--- src/rtl/mem_arbiter.sv ---
// Two-port memory arbiter: instruction fetch (read-only) and data port share
// a single-cycle synchronous memory. Data port wins ties unless the fetch port
// has been denied STARVE_MAX consecutive cycles. Read data returns one cycle
// after the grant and is steered to the port that owned the read.
module mem_arbiter #(
    parameter int ADDR_W     = 12,
    parameter int STARVE_MAX = 3
) (
    input  logic              clk,
    input  logic              rst,
    input  logic              if_req,
    input  logic [31:0]       if_addr,
    output logic              if_gnt,
    output logic              if_rvalid,
    output logic [31:0]       if_rdata,
    input  logic              dm_req,
    input  logic [3:0]        dm_we,
    input  logic [31:0]       dm_addr,
    input  logic [31:0]       dm_wdata,
    output logic              dm_gnt,
    output logic              dm_rvalid,
    output logic [31:0]       dm_rdata,
    output logic              mem_en,
    output logic [3:0]        mem_we,
    output logic [ADDR_W-1:0] mem_addr,
    output logic [31:0]       mem_wdata,
    input  logic [31:0]       mem_rdata
);

    localparam int CNT_W = (STARVE_MAX < 1) ? 1 : $clog2(STARVE_MAX + 1);

    typedef enum logic [1:0] {
        OWN_NONE,
        OWN_IF,
        OWN_DM
    } owner_t;

    owner_t           owner;
    logic [CNT_W-1:0] starve_cnt;
    logic             starved;
    logic [31:0]      if_rdata_q;
    logic [31:0]      dm_rdata_q;

    // Byte-offset and above-window address bits are deliberately ignored.
    logic unused_addr_bits;
    assign unused_addr_bits = ^{if_addr[31:ADDR_W+2], if_addr[1:0],
                                dm_addr[31:ADDR_W+2], dm_addr[1:0]};

    assign starved = (starve_cnt == CNT_W'(STARVE_MAX));

    // Grant selection: lone requester wins, data port wins ties unless fetch is starved.
    always_comb begin
        if_gnt = 1'b0;
        dm_gnt = 1'b0;
        if (!rst) begin
            if (if_req && (!dm_req || starved)) begin
                if_gnt = 1'b1;
            end else if (dm_req) begin
                dm_gnt = 1'b1;
            end
        end
    end

    // Memory request mux driven by whichever port holds the grant.
    always_comb begin
        mem_en    = if_gnt | dm_gnt;
        mem_addr  = dm_gnt ? dm_addr[ADDR_W+1:2] : if_addr[ADDR_W+1:2];
        mem_we    = dm_gnt ? dm_we    : 4'b0000;
        mem_wdata = dm_gnt ? dm_wdata : '0;
    end

    // Starvation counter and one-entry response-owner register.
    always_ff @(posedge clk) begin
        if (rst) begin
            starve_cnt <= '0;
            owner      <= OWN_NONE;
        end else begin
            if (if_req && !if_gnt) begin
                if (!starved) begin
                    starve_cnt <= starve_cnt + 1'b1;
                end
            end else begin
                starve_cnt <= '0;
            end

            if (if_gnt) begin
                owner <= OWN_IF;
            end else if (dm_gnt && (dm_we == 4'b0000)) begin
                owner <= OWN_DM;
            end else begin
                owner <= OWN_NONE;
            end
        end
    end

    // Read data capture: each port keeps its last returned word.
    always_ff @(posedge clk) begin
        if (rst) begin
            if_rdata_q <= '0;
            dm_rdata_q <= '0;
        end else begin
            if (owner == OWN_IF) begin
                if_rdata_q <= mem_rdata;
            end
            if (owner == OWN_DM) begin
                dm_rdata_q <= mem_rdata;
            end
        end
    end

    // Response valid is the owner state, suppressed while reset is held;
    // rdata shows memory data directly in the valid cycle, then holds it.
    always_comb begin
        if_rvalid = !rst && (owner == OWN_IF);
        dm_rvalid = !rst && (owner == OWN_DM);
        if_rdata  = if_rvalid ? mem_rdata : if_rdata_q;
        dm_rdata  = dm_rvalid ? mem_rdata : dm_rdata_q;
    end

endmodule
--- config.mk ---
export PLATFORM = ihp-sg13g2
export DESIGN_NAME = mem_arbiter
export DESIGN_NICKNAME = d
export VERILOG_FILES = /design/src/rtl/mem_arbiter.sv
export SDC_FILE = /design/constraint.sdc
export NUM_CORES = 1
export LEC_CHECK = 0
export BUFFER_PORTS_ARGS = -buffer_cell sg13g2_buf_2
export CORE_ASPECT_RATIO = 1.5
export CORE_UTILIZATION = 45
export CTS_BUF_LIST = sg13g2_buf_16
export CTS_CLUSTER_DIAMETER = 150
export DETAILED_ROUTE_END_ITERATION = 12
export PLACE_DENSITY = 0.79
export SETUP_SLACK_MARGIN = 0.4
export SLEW_MARGIN = 20
export SYNTH_ARGS = -nofsm -noshare
export SYNTH_HDL_FRONTEND = slang
export SYNTH_SLANG_ARGS = --single-unit
--- constraint.sdc ---
create_clock -name clk -period 1 [get_ports clk]
set_input_delay 0.05 -clock clk [delete_from_list [all_inputs] [get_ports clk]]
set_output_delay 0.05 -clock clk [all_outputs]
set_load 0.05 [all_outputs]
**After elaboration in Yosys (flattened, before gate mapping)**

Index checks and enable logic that the tools add are counted.

- Bits in registers: 68
- Bits of input ports: 136
- Output and inout port bits: 117
- Word-level logic and storage cells: 35

- $add $sub $neg: 1
- Eq/ne operators: 3
- Mux-type cells: 12
- Bitwise gates (word level): 2
- Reductions and logical operators: 12

Operators by type and width:

| cell | number |
|---|---|
| two-way mux 32 bit | 3 |
| two-way mux 12 bit | 1 |
| two-way mux 1 bit | 6 |
| logical AND 1 bit | 5 |
| == test 2 bit (second input constant) | 2 |
| zero test 4 bit | 1 |
| two-way mux 4 bit | 1 |
| OR reduction 2 bit | 2 |
| zero test 1 bit | 3 |
| adder 2 x 1 -> 2 bit (second input constant) | 1 |
| == test 2 x 1 -> 1 bit (second input constant) | 1 |
| two-way mux 2 bit | 1 |
| logical OR 1 bit | 1 |
| inverter 1 bit | 1 |
| bitwise OR 1 bit | 1 |

**Depth between registers and ports, before layout**

Gate-level depths: netlist of the first run.

- Word-level depth: 9
- Gate-level depth with buffers: 6
- Mapped depth without buffers: 3

**Worst setup path after synthesis of the first run**

Ideal clock, no wire load.

- Path kind: register -> output
- From: reg starve_cnt[0]
- To: out mem_en
- Arrival: 928 ps
- Data required time: 950 ps
- Path slack: 22 ps
- Stages on the path, launching flop included: 4
- Buffers on the path: 0
- Cell sequence: dfrbpq_1 > nand2_1 > a21oi_1 > or2_1

- Longest elaborated chain between the ends: 6
- Elaborated cells on any way between the ends: 8
- Those cells by class: eq/ne (1); mux (4); bitwise (1); reduce/logical (2)

RTL lines:

| item | line | RTL |
|---|---|---|
| from (decl) | 39 | `logic [CNT_W-1:0] starve_cnt;` |
| from (signal assigned) | 80 | `starve_cnt <= starve_cnt + 1'b1;` |
| == test 2 bit | 49 | `assign starved = (starve_cnt == CNT_W'(STARVE_MAX));` |
| logical OR 1 bit | 56 | `if (if_req && (!dm_req \|\| starved)) begin` |
| logical AND 1 bit | 56 |  |
| two-way mux 1 bit | 56 |  |
| two-way mux 1 bit | 55 | `if (!rst) begin` |
| via if_gnt | 13 | `output logic if_gnt,` |
| bitwise OR 1 bit | 66 | `mem_en = if_gnt \| dm_gnt;` |
| to (decl) | 23 | `output logic mem_en,` |

The timed path passes the listed nets, and every way through them passes these cells.

**Worst setup path after layout of the first run**

- From: reg owner[0]
- To: out dm_rdata[27]

- Longest elaborated chain between the ends: 3

RTL lines:

| item | line | RTL |
|---|---|---|
| from (decl) | 38 | `owner_t owner;` |
| from (signal assigned) | 76 | `owner <= OWN_NONE;` |
| from (signal assigned) | 87 | `owner <= OWN_IF;` |
| from (signal assigned) | 89 | `owner <= OWN_DM;` |
| == test 2 bit | 115 | `dm_rvalid = !rst && (owner == OWN_DM);` |
| logical AND 1 bit | 115 |  |
| two-way mux 32 bit | 117 | `dm_rdata = dm_rvalid ? mem_rdata : dm_rdata_q;` |
| to (decl) | 22 | `output logic [31:0] dm_rdata,` |

Every way passes these cells.

==> metrics.log, run 1 <==
[metrics] result of the run: finished, violations left
[metrics] violated checks: fanout limit, setup timing
[metrics] FF+latch count, synth: a little under 70
[metrics] sequential fraction of the synthesis area: ~43%
[metrics] clock latency reported for the late side of the worst-skew pair: around 0.22 ns
[metrics] share of the synthesized netlist area taken by xor and xnor gates: less than 1%
[metrics] Core Region: between 0.015 and 0.02 mm2
[metrics] largest driver fanout on the critical path: 7
[metrics] measured slew at the worst slew-check pin: about 0.23 ns
[metrics] Finish-stage setup viols: about 130
[metrics] number of clock sinks seen by CTS: 68
[metrics] final estimated routing congestion in global placement: between 0.6 and 0.7
[metrics] f_max: 0.857 GHz
[metrics] Global Route Metal2 Usage: around 32%
[metrics] type of the worst setup path: reg -> out
[metrics] minimum hold slack: 0.0451 ns
[metrics] internal cell power: 0.00702 W
[metrics] largest family of logic cells by synthesized area: multiplexers
[metrics] simple-gate share of the synthesized area: approximately 14%
[metrics] required arrival time at the worst endpoint: 0.95 ns
[metrics] RSZ-0062 raised after global routing: true
[metrics] H-Tree Depth: 4
[metrics] Metal4 layer usage reported by global route: less than 1%
[metrics] cell repeated most along the worst path: buf_8
[metrics] detailed placement HPWL: 15.7 mm
[metrics] placed insts: around 700
[metrics] Critical Path Start Type: flop
[metrics] synthesized instance count: between 300 and 400
[metrics] initial antenna violation count: 0
[metrics] count of nets after finishing: ~900
[metrics] CP Cell Sequence: nand2b_2 -> nor2_2 -> buf_8 -> buf_16 -> mux2_2 -> buf_8
[metrics] GR Overflow Total: 0
[metrics] average vias per placed instance: 5.61
[metrics] power share of the combinational group: between 10% and 20%
[metrics] setup slack after placement: -0.00724 ns
[metrics] worst vdd ir: about 0.012 V
[metrics] category of the worst setup path capture point: output pin
[metrics] max-fanout violation count: 1
[metrics] switching component of the power: 0.00173 W
[metrics] GRT Resource Usage Total: 11.8%
[metrics] buffer levels on the longest clock path: 2
[metrics] P&R area growth vs syn: 82.2%
[metrics] commonest non-fill, non-tap cells in the layout: buf_8 (137), buf_2 (111), mux2_2 (76)
[metrics] count of placed standard cells in the final layout, fillers left out: ~760
[metrics] Final ANT Viol Nets: 0
[metrics] cell chosen for the clock root: buf_16
[metrics] max-cap viol count: 0
[metrics] Pleak: 375 nW
[metrics] die width: around 140 um
[metrics] post-detailed-route wirelength per cell: 32.7 um
[metrics] Mapped Avg Cell Area: slightly below 20 um2
[metrics] worst setup slack for register-to-register paths: -0.03 ns
[metrics] fraction of Metal3 tracks used by global routing: between 10% and 20%
[metrics] Max-slew headroom: between 90 and 100%
[metrics] largest net degree at the start of global routing: 17
[metrics] slowest stage delay, CP: roughly 0.19 ns
[metrics] most frequent standard cell in the layout excluding fill and tap cells: buf_8
[metrics] number of library cell types mapped by synthesis: 24
[metrics] min setup slack post-route: -0.167 ns
[metrics] clock-pin slew on the worst setup and hold paths: approximately 0.020 ns
[metrics] area of the mapped netlist: 0.00767 mm2
[metrics] vias in the first global route: about 4300
[metrics] most area-hungry cell type in the Yosys netlist: dfrbpq_1
[metrics] TritonCTS clock tree: done
[metrics] die area: around 0.028 mm2
[metrics] arrival time of the worst setup path: 1.12 ns
[metrics] global-route wire length before repair: between 30 and 40 mm
[metrics] effective utilization at floorplan: 46.6%
[metrics] Final Cycle Share: 117%
[metrics] count of vias placed by the detailed router: around 4200
[metrics] top cells by area in the synthesized netlist: dfrbpq_1 (43%), mux2_1 (18%), a21o_1 (11%), nor3_1 (7.6%), buf_8 (5.8%)
[metrics] Well Taps: 0
[metrics] Flop pwr share: a little over two fifths
[metrics] Ports: between 200 and 300
[metrics] pwr dens: roughly 630 mW/mm2
[metrics] power share of the clock group: 40.0%
[metrics] CTS Buf Count: 17
[metrics] synth warn: 1
[metrics] post-synthesis mux area share: between 10% and 20%
[metrics] num rows: slightly above 40
[metrics] CP max stage cell: mux2_2
[metrics] pins over their slew limit: 0
[metrics] busiest layer in global routing: Metal2
[metrics] fraction of the mapped netlist area in compound gates: ~11%
[metrics] area share of the leading cell type in the synthesized netlist: 43.5%
[metrics] initial detailed-routing violation count: between 300 and 400
[metrics] antenna diode instance count: 0
[metrics] Chip Height: 195 um
[metrics] Final Hold Vio Count: 0
[metrics] path category of the worst min-delay check: in -> reg
[metrics] Total Routed Length: between 20 and 25 mm
[metrics] count of buffers inserted at the top-level ports: about 210
[metrics] DRC violations left: 0
[metrics] fraction of power spent switching nets: between 10% and 20%
[metrics] share of post-route cells with drive strength above 1: between 50% and 60%
[metrics] clock skew after layout: between 0.007 and 0.008 ns
[metrics] minimum clock period: 1.17 ns
[metrics] Pre-antenna DRT Iters: 4
power by group through the flow:
stage	clock, W	combinational, W	sequential, W
2_1_floorplan	0	0.000722	0.00380
3_3_place_gp	0	0.000953	0.00381
3_5_place_dp	0	0.000971	0.00381
4_1_cts	0.00353	0.00138	0.00378
5_1_grt	0.00366	0.00153	0.00378
6_report	0.00350	0.00147	0.00378
final cells by class:
class	count	area [um2]
Timing Repair Buffer	297	5500
Multi-Input combinational cell	260	3610
Sequential cell	68	3340
Fill cell	480	2480
Clock buffer	17	771
Tie cell	68	494
Inverter	32	174
Clock inverter	15	81.6
stage by stage:
step           util, %  TNS (ns)  area, um2  total power [W]
6_report          84.9    -13.69      14000          0.00875
3_5_place_dp      61.8   -0.0422      10200          0.00478
3_3_place_gp      61.8         0      10200          0.00476
4_1_cts           82.3    -12.47      13500          0.00869
5_1_grt           84.9    -22.97      14000          0.00897
2_1_floorplan        -         0       8600          0.00452
what timing repair did:
action / 4_1_cts / 5_1_grt
setup buffers: 16 / 9
hold endpoints to repair: 1 / 0
hold buffers: 1 / 0
endpoints found under the setup margin: 182 / 182
pin swaps: 6 / 7
resized for setup: 304 / 39
flip-flops by register name, indices dropped and copies added (netlist names):
register / count
owner: 2
if_rdata_q: 32
dm_rdata_q: 32
starve_cnt: 2
critical path, delay by kind of cell (launching register included):
| family | cells | cell delay (ns) |
|---|---|---|
| flip-flops | 1 | 0.18 |
| buffers and inverters | 3 | 0.32 |
| AND/OR/NAND/NOR | 2 | 0.20 |
| multiplexers | 1 | 0.19 |
cells by family after synthesis:
family | Yosys count
muxes | 76
and+or+nand+nor | 117
other | 1
xor gates and xnor gates | 1
buffers and inverters | 70
DFF | 68
AOI/OAI and AO/OA | 66
cells in the mapped netlist:
cell type	n
mux2_1	76
dfrbpq_1	68
a21o_1	64
nor3_1	64
and2_1	38
inv_1	32
buf_8	19
buf_2	11
buf_16	6
nor2b_2	3
a21oi_1	2
nand2b_2	2
nor2_1	2
nor2_2	2
buf_1	1
buf_4	1
nand2_1	1
nand2b_1	1
nand3_1	1
nand3b_1	1
nor4_1	1
or2_1	1
tiehi	1
xnor2_1	1
per-layer routing:
metal   vias up  routed length [um]
Metal5        -                  13
Metal4        6                1730
Metal3      208                9390
Metal2     1971               13600
Metal1     2062                   -
worst paths after layout:
check	startpoint	endpoint	depth (start not counted)
min reg2reg	if_rdata_q[7]	if_rdata_q[7]	1
max	owner[0]	dm_rdata[27]	6
min	if_req	starve_cnt[1]	3
max reg2reg	owner[0]	dm_rdata_q[8]	7
(Power assumes the default switching activity.)
==> run 2, diff against run 1 <==
--- a/config.mk
+++ b/config.mk
@@ -6,12 +6,13 @@
 export NUM_CORES = 1
 export LEC_CHECK = 0
 export BUFFER_PORTS_ARGS = -buffer_cell sg13g2_buf_2
+export CAP_MARGIN = 20
 export CORE_ASPECT_RATIO = 1.5
-export CORE_UTILIZATION = 45
+export CORE_UTILIZATION = 48
 export CTS_BUF_LIST = sg13g2_buf_16
 export CTS_CLUSTER_DIAMETER = 150
 export DETAILED_ROUTE_END_ITERATION = 12
-export PLACE_DENSITY = 0.79
+export PLACE_DENSITY = 0.83
 export SETUP_SLACK_MARGIN = 0.4
 export SLEW_MARGIN = 20
 export SYNTH_ARGS = -nofsm -noshare
==> run 2 against run 1 <==
Against the previous run: the flow still finishes with violations (fanout limit, setup timing); combinational power up 11%; non-clock buffer count rose by 13; global-route usage is 3.0 points higher; critical path type unchanged.
==> metrics.log, run 2 (synthesis gave the netlist of run 1 again) <==
[metrics] pwr dens: 621 mW/mm2 (was 627 mW/mm2)
[metrics] CTS Buf Count: 17 (unchanged)
[metrics] DRC violations left: 0 (unchanged)
[metrics] global-route wire length before repair: 40.6 mm (was 34.9 mm)
[metrics] Ports: 253 (unchanged)
[metrics] cell repeated most along the worst path: buf_8 (unchanged)
[metrics] Finish-stage setup viols: 179 (was 126)
[metrics] initial detailed-routing violation count: 556 (was 399)
[metrics] number of clock sinks seen by CTS: 68 (unchanged)
[metrics] pins over their slew limit: 0 (unchanged)
[metrics] largest net degree at the start of global routing: 17 (unchanged)
[metrics] effective utilization at floorplan: 49.4% (was 46.6%)
[metrics] measured slew at the worst slew-check pin: 0.271 ns (was 0.226 ns)
[metrics] H-Tree Depth: 4 (unchanged)
[metrics] commonest non-fill, non-tap cells in the layout: buf_8 (149), buf_2 (108), mux2_2 (76) (was buf_8 (137), buf_2 (111), mux2_2 (76))
[metrics] buffer levels on the longest clock path: 2 (unchanged)
[metrics] min setup slack post-route: -0.245 ns (was -0.167 ns)
[metrics] worst setup slack for register-to-register paths: -0.19 ns (was -0.03 ns)
[metrics] Max-slew headroom: 89.2% (was 91.0%)
[metrics] largest driver fanout on the critical path: 8 (was 7)
[metrics] Core Region: 0.0155 mm2 (was 0.0164 mm2)
[metrics] GRT Resource Usage Total: 14.8% (was 11.8%)
[metrics] cell chosen for the clock root: buf_16 (unchanged)
[metrics] minimum clock period: 1.24 ns (was 1.17 ns)
[metrics] launch instance of the worst register-to-register path: owner[0] (unchanged)
[metrics] die width: 138 um (was 142 um)
[metrics] antenna diode instance count: 0 (unchanged)
[metrics] initial antenna violation count: 0 (unchanged)
[metrics] max-fanout violation count: 1 (unchanged)
[metrics] average vias per placed instance: 6.64 (was 5.61)
[metrics] arrival time of the worst setup path: 1.19 ns (was 1.12 ns)
[metrics] slowest stage delay, CP: 0.19 ns (about the same)
[metrics] category of the worst setup path capture point: output pin (unchanged)
[metrics] clock skew after layout: 0.00977 ns (was 0.00796 ns)
[metrics] die area: 0.0262 mm2 (was 0.0276 mm2)
[metrics] Total Routed Length: 34.4 mm (was 24.7 mm)
[metrics] Well Taps: 0 (unchanged)
[metrics] violated checks: fanout limit, setup timing (unchanged)
[metrics] Reg area: 0.00333 mm2 (was 0.00334 mm2)
[metrics] num rows: 40 (was 41)
[metrics] Pre-antenna DRT Iters: 5 (was 4)
[metrics] number of cells on the worst reg-to-reg path: 8 (was 7)
[metrics] Final Total Pwr: 0.00898 W (was 0.00875 W)
[metrics] final estimated routing congestion in global placement: 0.654 (was 0.643)
[metrics] setup slack after placement: -0.0698 ns (was -0.00724 ns)
[metrics] type of the worst setup path: reg -> out (unchanged)
[metrics] TritonCTS clock tree: done (unchanged)
[metrics] Pleak: 320 nW (was 375 nW)
[metrics] hold depth: 3 (unchanged)
[metrics] Hold Startpoint: if_req (unchanged)
[metrics] CP Cell Sequence: nand2b_2 -> nor2_2 -> buf_8 -> buf_16 -> mux2_2 -> buf_8 (unchanged)
[metrics] Critical Path Start Type: flop (unchanged)
[metrics] clock latency reported for the late side of the worst-skew pair: 0.22 ns (about the same)
[metrics] CP max stage cell: mux2_2 (unchanged)
[metrics] P&R area growth vs syn: 88.6% (was 82.2%)
[metrics] area used by multi-input combinational logic: 0.00375 mm2 (was 0.00361 mm2)
[metrics] count of nets after finishing: 893 (was 880)
[metrics] f_max: 0.803 GHz (was 0.857 GHz)
[metrics] result of the run: finished, violations left (unchanged)
[metrics] leading registers by flop count: dm_rdata_q (32), if_rdata_q (32) (unchanged)
[metrics] path category of the worst min-delay check: in -> reg (unchanged)
[metrics] detailed placement HPWL: 15.7 mm (about the same)
[metrics] count of vias placed by the detailed router: 5091 (was 4247)
[metrics] count of buffers inserted at the top-level ports: 212 (unchanged)
[metrics] max-cap viol count: 0 (unchanged)
[metrics] destination of the worst hold path: owner[0] (was starve_cnt[1])
[metrics] Final ANT Viol Nets: 0 (unchanged)
[metrics] post-detailed-route wirelength per cell: 44.9 um (was 32.7 um)
[metrics] # fillers: 276 (was 480)
[metrics] worst vdd ir: 0.00771 V (was 0.0123 V)
[metrics] Final Hold Vio Count: 0 (unchanged)
[metrics] Final Cycle Share: 124% (was 117%)
[metrics] GR Overflow Total: 0 (unchanged)
[metrics] placed insts: 692 (was 699)
[metrics] vias in the first global route: 4664 (was 4301)
[metrics] capture point of the worst reg-to-reg path: dm_rdata_q[2] (was dm_rdata_q[8])
[metrics] share of post-route cells with drive strength above 1: 59.8% (was 57.1%)
[metrics] most frequent standard cell in the layout excluding fill and tap cells: buf_8 (unchanged)
[metrics] count of placed standard cells in the final layout, fillers left out: 767 (was 757)
[metrics] Finished Core Util: 93.1% (was 84.9%)
[metrics] clock-pin slew on the worst setup and hold paths: 0.02 ns (about the same)
[metrics] required arrival time at the worst endpoint: 0.95 ns (about the same)
[metrics] Chip Height: 190 um (was 195 um)
[metrics] RSZ-0062 raised after global routing: true (unchanged)
[metrics] final setup TNS: -25.86 ns (was -13.69 ns)
-- run 2: per-layer routing --
layer / wire length, um / global-route usage [%]
Metal2: 17800 / 42.4
Metal3: 12200 / 17.9
Metal4: 4420 / 2.69
Metal5: 8 / 0
-- run 2: stage by stage --
stage / area, um2 / hold WS (ns)
after floorplan: 8600 / 0.122
after global placement: 10000 / 0.219
after detailed placement: 10000 / 0.224
after CTS: 13700 / 0.0209
after global routing: 14500 / 0.0459
final: 14500 / 0.0588
-- run 2: how the worst max path moves through the flow --
stage,slack [ns],endpoint,start
final,-0.24,if_rdata[27],owner[1]
after global routing,-0.29,dm_rdata[2],owner[0]
after CTS,-0.22,dm_rdata[14],owner[1]
after detailed placement,-0.07,dm_rdata[9],owner[0]
after global placement,-0.04,dm_rdata[9],owner[0]
after floorplan,0.10,dm_rdata[14],owner[0]
-- run 2: area by class of cell --
cell class | instances | area share (%)
inverter | 32 | 1.20
tie | 68 | 3.41
clock buffer | 17 | 5.33
multi-input combinational | 260 | 25.9
sequential | 68 | 23.1
timing repair buffer | 310 | 40.6
clock inverter | 12 | 0.452
-- run 2: worst max-delay path, delay by kind of cell, from the launching register on --
| kind | cells | cell delay (ns) |
|---|---|---|
| buffers and inverters | 3 | 0.34 |
| DFF | 1 | 0.18 |
| and+or+nand+nor | 2 | 0.28 |
| muxes | 1 | 0.19 |
-- run 2: report_power, final --
| group | internal [W] | switching (W) |
|---|---|---|
| Clock | 0.00248 | 0.00108 |
| Combinational | 0.000823 | 0.000811 |
| Sequential | 0.00376 | 0.0000262 |
-- run 2: repair_timing --
action	CTS	global route
endpoints found under the hold margin	1	0
setup endpoints to repair	184	185
resized for setup	333	69
setup buffers	32	13
hold buffers	1	0
pin swaps	7	9
==> run 3, diff against run 2 <==
--- a/config.mk
+++ b/config.mk
@@ -12,9 +12,11 @@
 export CTS_BUF_LIST = sg13g2_buf_16
 export CTS_CLUSTER_DIAMETER = 150
 export DETAILED_ROUTE_END_ITERATION = 12
+export MAX_ROUTING_LAYER = Metal4
 export PLACE_DENSITY = 0.83
 export SETUP_SLACK_MARGIN = 0.4
 export SLEW_MARGIN = 20
 export SYNTH_ARGS = -nofsm -noshare
 export SYNTH_HDL_FRONTEND = slang
 export SYNTH_SLANG_ARGS = --single-unit
+export TNS_END_PERCENT = 20
==> constraint.sdc (replaced) <==
create_clock -name clk -period 1.38 [get_ports clk]
set_input_delay 0.069 -clock clk [delete_from_list [all_inputs] [get_ports clk]]
set_output_delay 0.069 -clock clk [all_outputs]
set_load 0.05 [all_outputs]
==> run 3 against run 2 <==
Against the previous run: the run ends with fanout limit unresolved; critical path depth is 1 higher; setup slack gained 0.42 ns; combinational power fell by 54%; cell area fell by 21%.
==> metrics.log, run 3 (synthesis gave the netlist of run 1 again) <==
[metrics] Final ANT Viol Nets: 0 (unchanged)
[metrics] global-route wire length before repair: 28.5 mm (was 40.6 mm)
[metrics] Max-slew headroom: 91.5% (was 89.2%)
[metrics] pwr dens: 523 mW/mm2 (was 621 mW/mm2)
[metrics] final setup TNS: 0 ns (was -25.86 ns)
[metrics] CTS Buf Count: 17 (unchanged)
[metrics] Metal3 wire length: 7.93 mm (was 12.2 mm)
[metrics] count of buffers inserted at the top-level ports: 212 (unchanged)
[metrics] type of the worst setup path: reg -> out (unchanged)
[metrics] critical path's top delay family: buffers and inverters (unchanged)
[metrics] count of nets after finishing: 856 (was 893)
[metrics] GR Overflow Total: 0 (unchanged)
[metrics] arrival time of the worst setup path: 1.14 ns (was 1.19 ns)
[metrics] CP max stage cell: dfrbpq_2 (was mux2_2)
[metrics] largest driver fanout on the critical path: 5 (was 8)
[metrics] Final Hold Vio Count: 0 (unchanged)
[metrics] required arrival time at the worst endpoint: 1.31 ns (was 0.95 ns)
[metrics] clock-pin slew on the worst setup and hold paths: 0.02 ns (about the same)
[metrics] largest net degree at the start of global routing: 17 (unchanged)
[metrics] num rows: 40 (unchanged)
[metrics] startpoint of the most critical setup path: owner[1] (unchanged)
[metrics] clock skew after layout: 0.00849 ns (was 0.00977 ns)
[metrics] minimum clock period: approximately 1.2 ns
[metrics] Metal2 routed wirelength after detailed routing: 11.1 mm (was 17.8 mm)
[metrics] RSZ-0062 raised after global routing: true (unchanged)
[metrics] leading registers by flop count: dm_rdata_q (32), if_rdata_q (32) (unchanged)
[metrics] worst vdd ir: 0.00504 V (was 0.00771 V)
[metrics] vias in the first global route: 3986 (was 4664)
[metrics] Final Cycle Share: 87.5%
[metrics] H-Tree Depth: 4 (unchanged)
[metrics] pins over their slew limit: 0 (unchanged)
[metrics] Chip Height: 190 um (unchanged)
[metrics] Finished Core Util: 73.7% (was 93.1%)
[metrics] max-cap viol count: 0 (unchanged)
[metrics] measured slew at the worst slew-check pin: 0.214 ns (was 0.271 ns)
[metrics] Reg area: 0.00333 mm2 (unchanged)
[metrics] Total Routed Length: 19.7 mm (was 34.4 mm)
[metrics] final estimated routing congestion in global placement: 0.839 (was 0.654)
[metrics] setup slack after placement: 0.168 ns (was -0.0698 ns)
[metrics] die area: 0.0262 mm2 (unchanged)
[metrics] launch instance of the worst register-to-register path: owner[1] (was owner[0])
[metrics] Buf/Inv on CP: 4 (was 3)
[metrics] Pre-antenna DRT Iters: 4 (was 5)
[metrics] antenna diode instance count: 0 (unchanged)
[metrics] Hold Startpoint: dm_req (was if_req)
[metrics] detailed placement HPWL: 15.5 mm (was 15.7 mm)
[metrics] share of post-route cells with drive strength above 1: 37.5% (was 59.8%)
[metrics] slowest stage delay, CP: 0.18 ns (was 0.19 ns)
[metrics] most frequent standard cell in the layout excluding fill and tap cells: buf_2 (was buf_8)
[metrics] commonest non-fill, non-tap cells in the layout: buf_2 (163), mux2_1 (76), tiehi (68) (was buf_8 (149), buf_2 (108), mux2_2 (76))
[metrics] GRT Resource Usage Total: 13.8% (was 14.8%)
[metrics] cell repeated most along the worst path: buf_2 (was buf_8)
[metrics] # fillers: 664 (was 276)
[metrics] Ports: 253 (unchanged)
[metrics] Pleak: 371 nW (was 320 nW)
[metrics] Metal4 routed wirelength: 653 um (was 4.42 mm)
[metrics] max-fanout violation count: 1 (unchanged)
[metrics] post-detailed-route wirelength per cell: 27.0 um (was 44.9 um)
[metrics] P&R area growth vs syn: 49.3% (was 88.6%)
[metrics] Well Taps: 0 (unchanged)
[metrics] Finish-stage setup viols: 0 (was 179)
[metrics] CP Cell Sequence: buf_1 -> nand2b_2 -> nor2_2 -> buf_8 -> buf_2 -> mux2_1 -> buf_2 (was nand2b_2 -> nor2_2 -> buf_8 -> buf_16 -> mux2_2 -> buf_8)
[metrics] f_max: 0.828 GHz
[metrics] violated checks: fanout limit (was fanout limit, setup timing)
[metrics] buffer levels on the longest clock path: 2 (unchanged)
[metrics] Critical Path Start Type: flop (unchanged)
[metrics] min setup slack post-route: 0.172 ns (was -0.245 ns)
[metrics] number of clock sinks seen by CTS: 68 (unchanged)
[metrics] category of the worst setup path capture point: output pin (unchanged)
[metrics] result of the run: finished, violations left (unchanged)
[metrics] clock latency reported for the late side of the worst-skew pair: 0.22 ns (about the same)
[metrics] initial detailed-routing violation count: 157 (was 556)
[metrics] Core Region: 0.0155 mm2 (unchanged)
[metrics] effective utilization at floorplan: 49.4% (unchanged)
[metrics] minimum hold slack: 0.0260 ns (was 0.0588 ns)
[metrics] count of vias placed by the detailed router: 3805 (was 5091)
[metrics] TritonCTS clock tree: done (unchanged)
[metrics] average vias per placed instance: 5.21 (was 6.64)
[metrics] die width: 138 um (unchanged)
[metrics] initial antenna violation count: 0 (unchanged)
[metrics] cell chosen for the clock root: buf_16 (unchanged)
[metrics] path category of the worst min-delay check: in -> reg (unchanged)
[metrics] area used by multi-input combinational logic: 0.00335 mm2 (was 0.00375 mm2)
[metrics] DRC violations left: 0 (unchanged)
## run 3: cell types whose count changed in the layout (fill, tap and decap cells not counted), moves of 26 or more
cell,previous run,this run
and2_1,1,37
and2_2,37,1
buf_2,108,163
buf_4,4,46
buf_8,149,28
mux2_1,0,76
mux2_2,76,0
nor3_1,34,60
nor3_2,30,4
## run 3: path summary, 6_finish.rpt
path / slack, ns / depth (start not counted) / endpoint
hold / removal: 0.03 / 2 / owner[0]
setup / recovery: 0.17 / 7 / dm_rdata[31]
setup reg to reg: 0.19 / 7 / dm_rdata_q[26]
hold reg to reg: 0.27 / 1 / starve_cnt[0]
## run 3: where the power goes
group / total (W) / switching (W) / internal [W]
combinational: 0.000750 / 0.000434 / 0.000315
clock: 0.00250 / 0.000697 / 0.00180
sequential: 0.00274 / 0.0000144 / 0.00272
total: 0.00598 / 0.00115 / 0.00484
## run 3: cell type report
cell class	instances	area share (%)
clock buffers	17	6.74
clock inverters	12	0.571
flip-flops and latches	68	29.1
tie cells	68	4.31
repair buffers	273	28.5
multi-input cells	260	29.2
inverters	32	1.52
## run 3: timing repair
item / in CTS / in global routing
gates resized for setup: 76 / 55
pin swaps: 1 / 3
endpoints found under the hold margin: 0 / 0
setup buffers: 7 / 6
setup endpoints to repair: 158 / 176
hold buffers: 0 / 0
## run 3: through the flow
step | power, W | cell area, um2 | std cells
after floorplan | 0.00322 | 8160 | 466
after global placement | 0.00339 | 9620 | 688
after detailed placement | 0.00341 | 9620 | 688
after CTS | 0.00595 | 11000 | 724
after global routing | 0.00614 | 11400 | 730
final | 0.00598 | 11400 | 730
## run 3: routing by layer
layer | track usage, % | vias up | share of wire, %
Metal1 | - | 2011 | -
Metal2 | 26.9 | 1691 | 56
Metal5 | - | - | 0
Metal4 | 0.250 | 0 | 3.3
Metal3 | 14.1 | 103 | 40
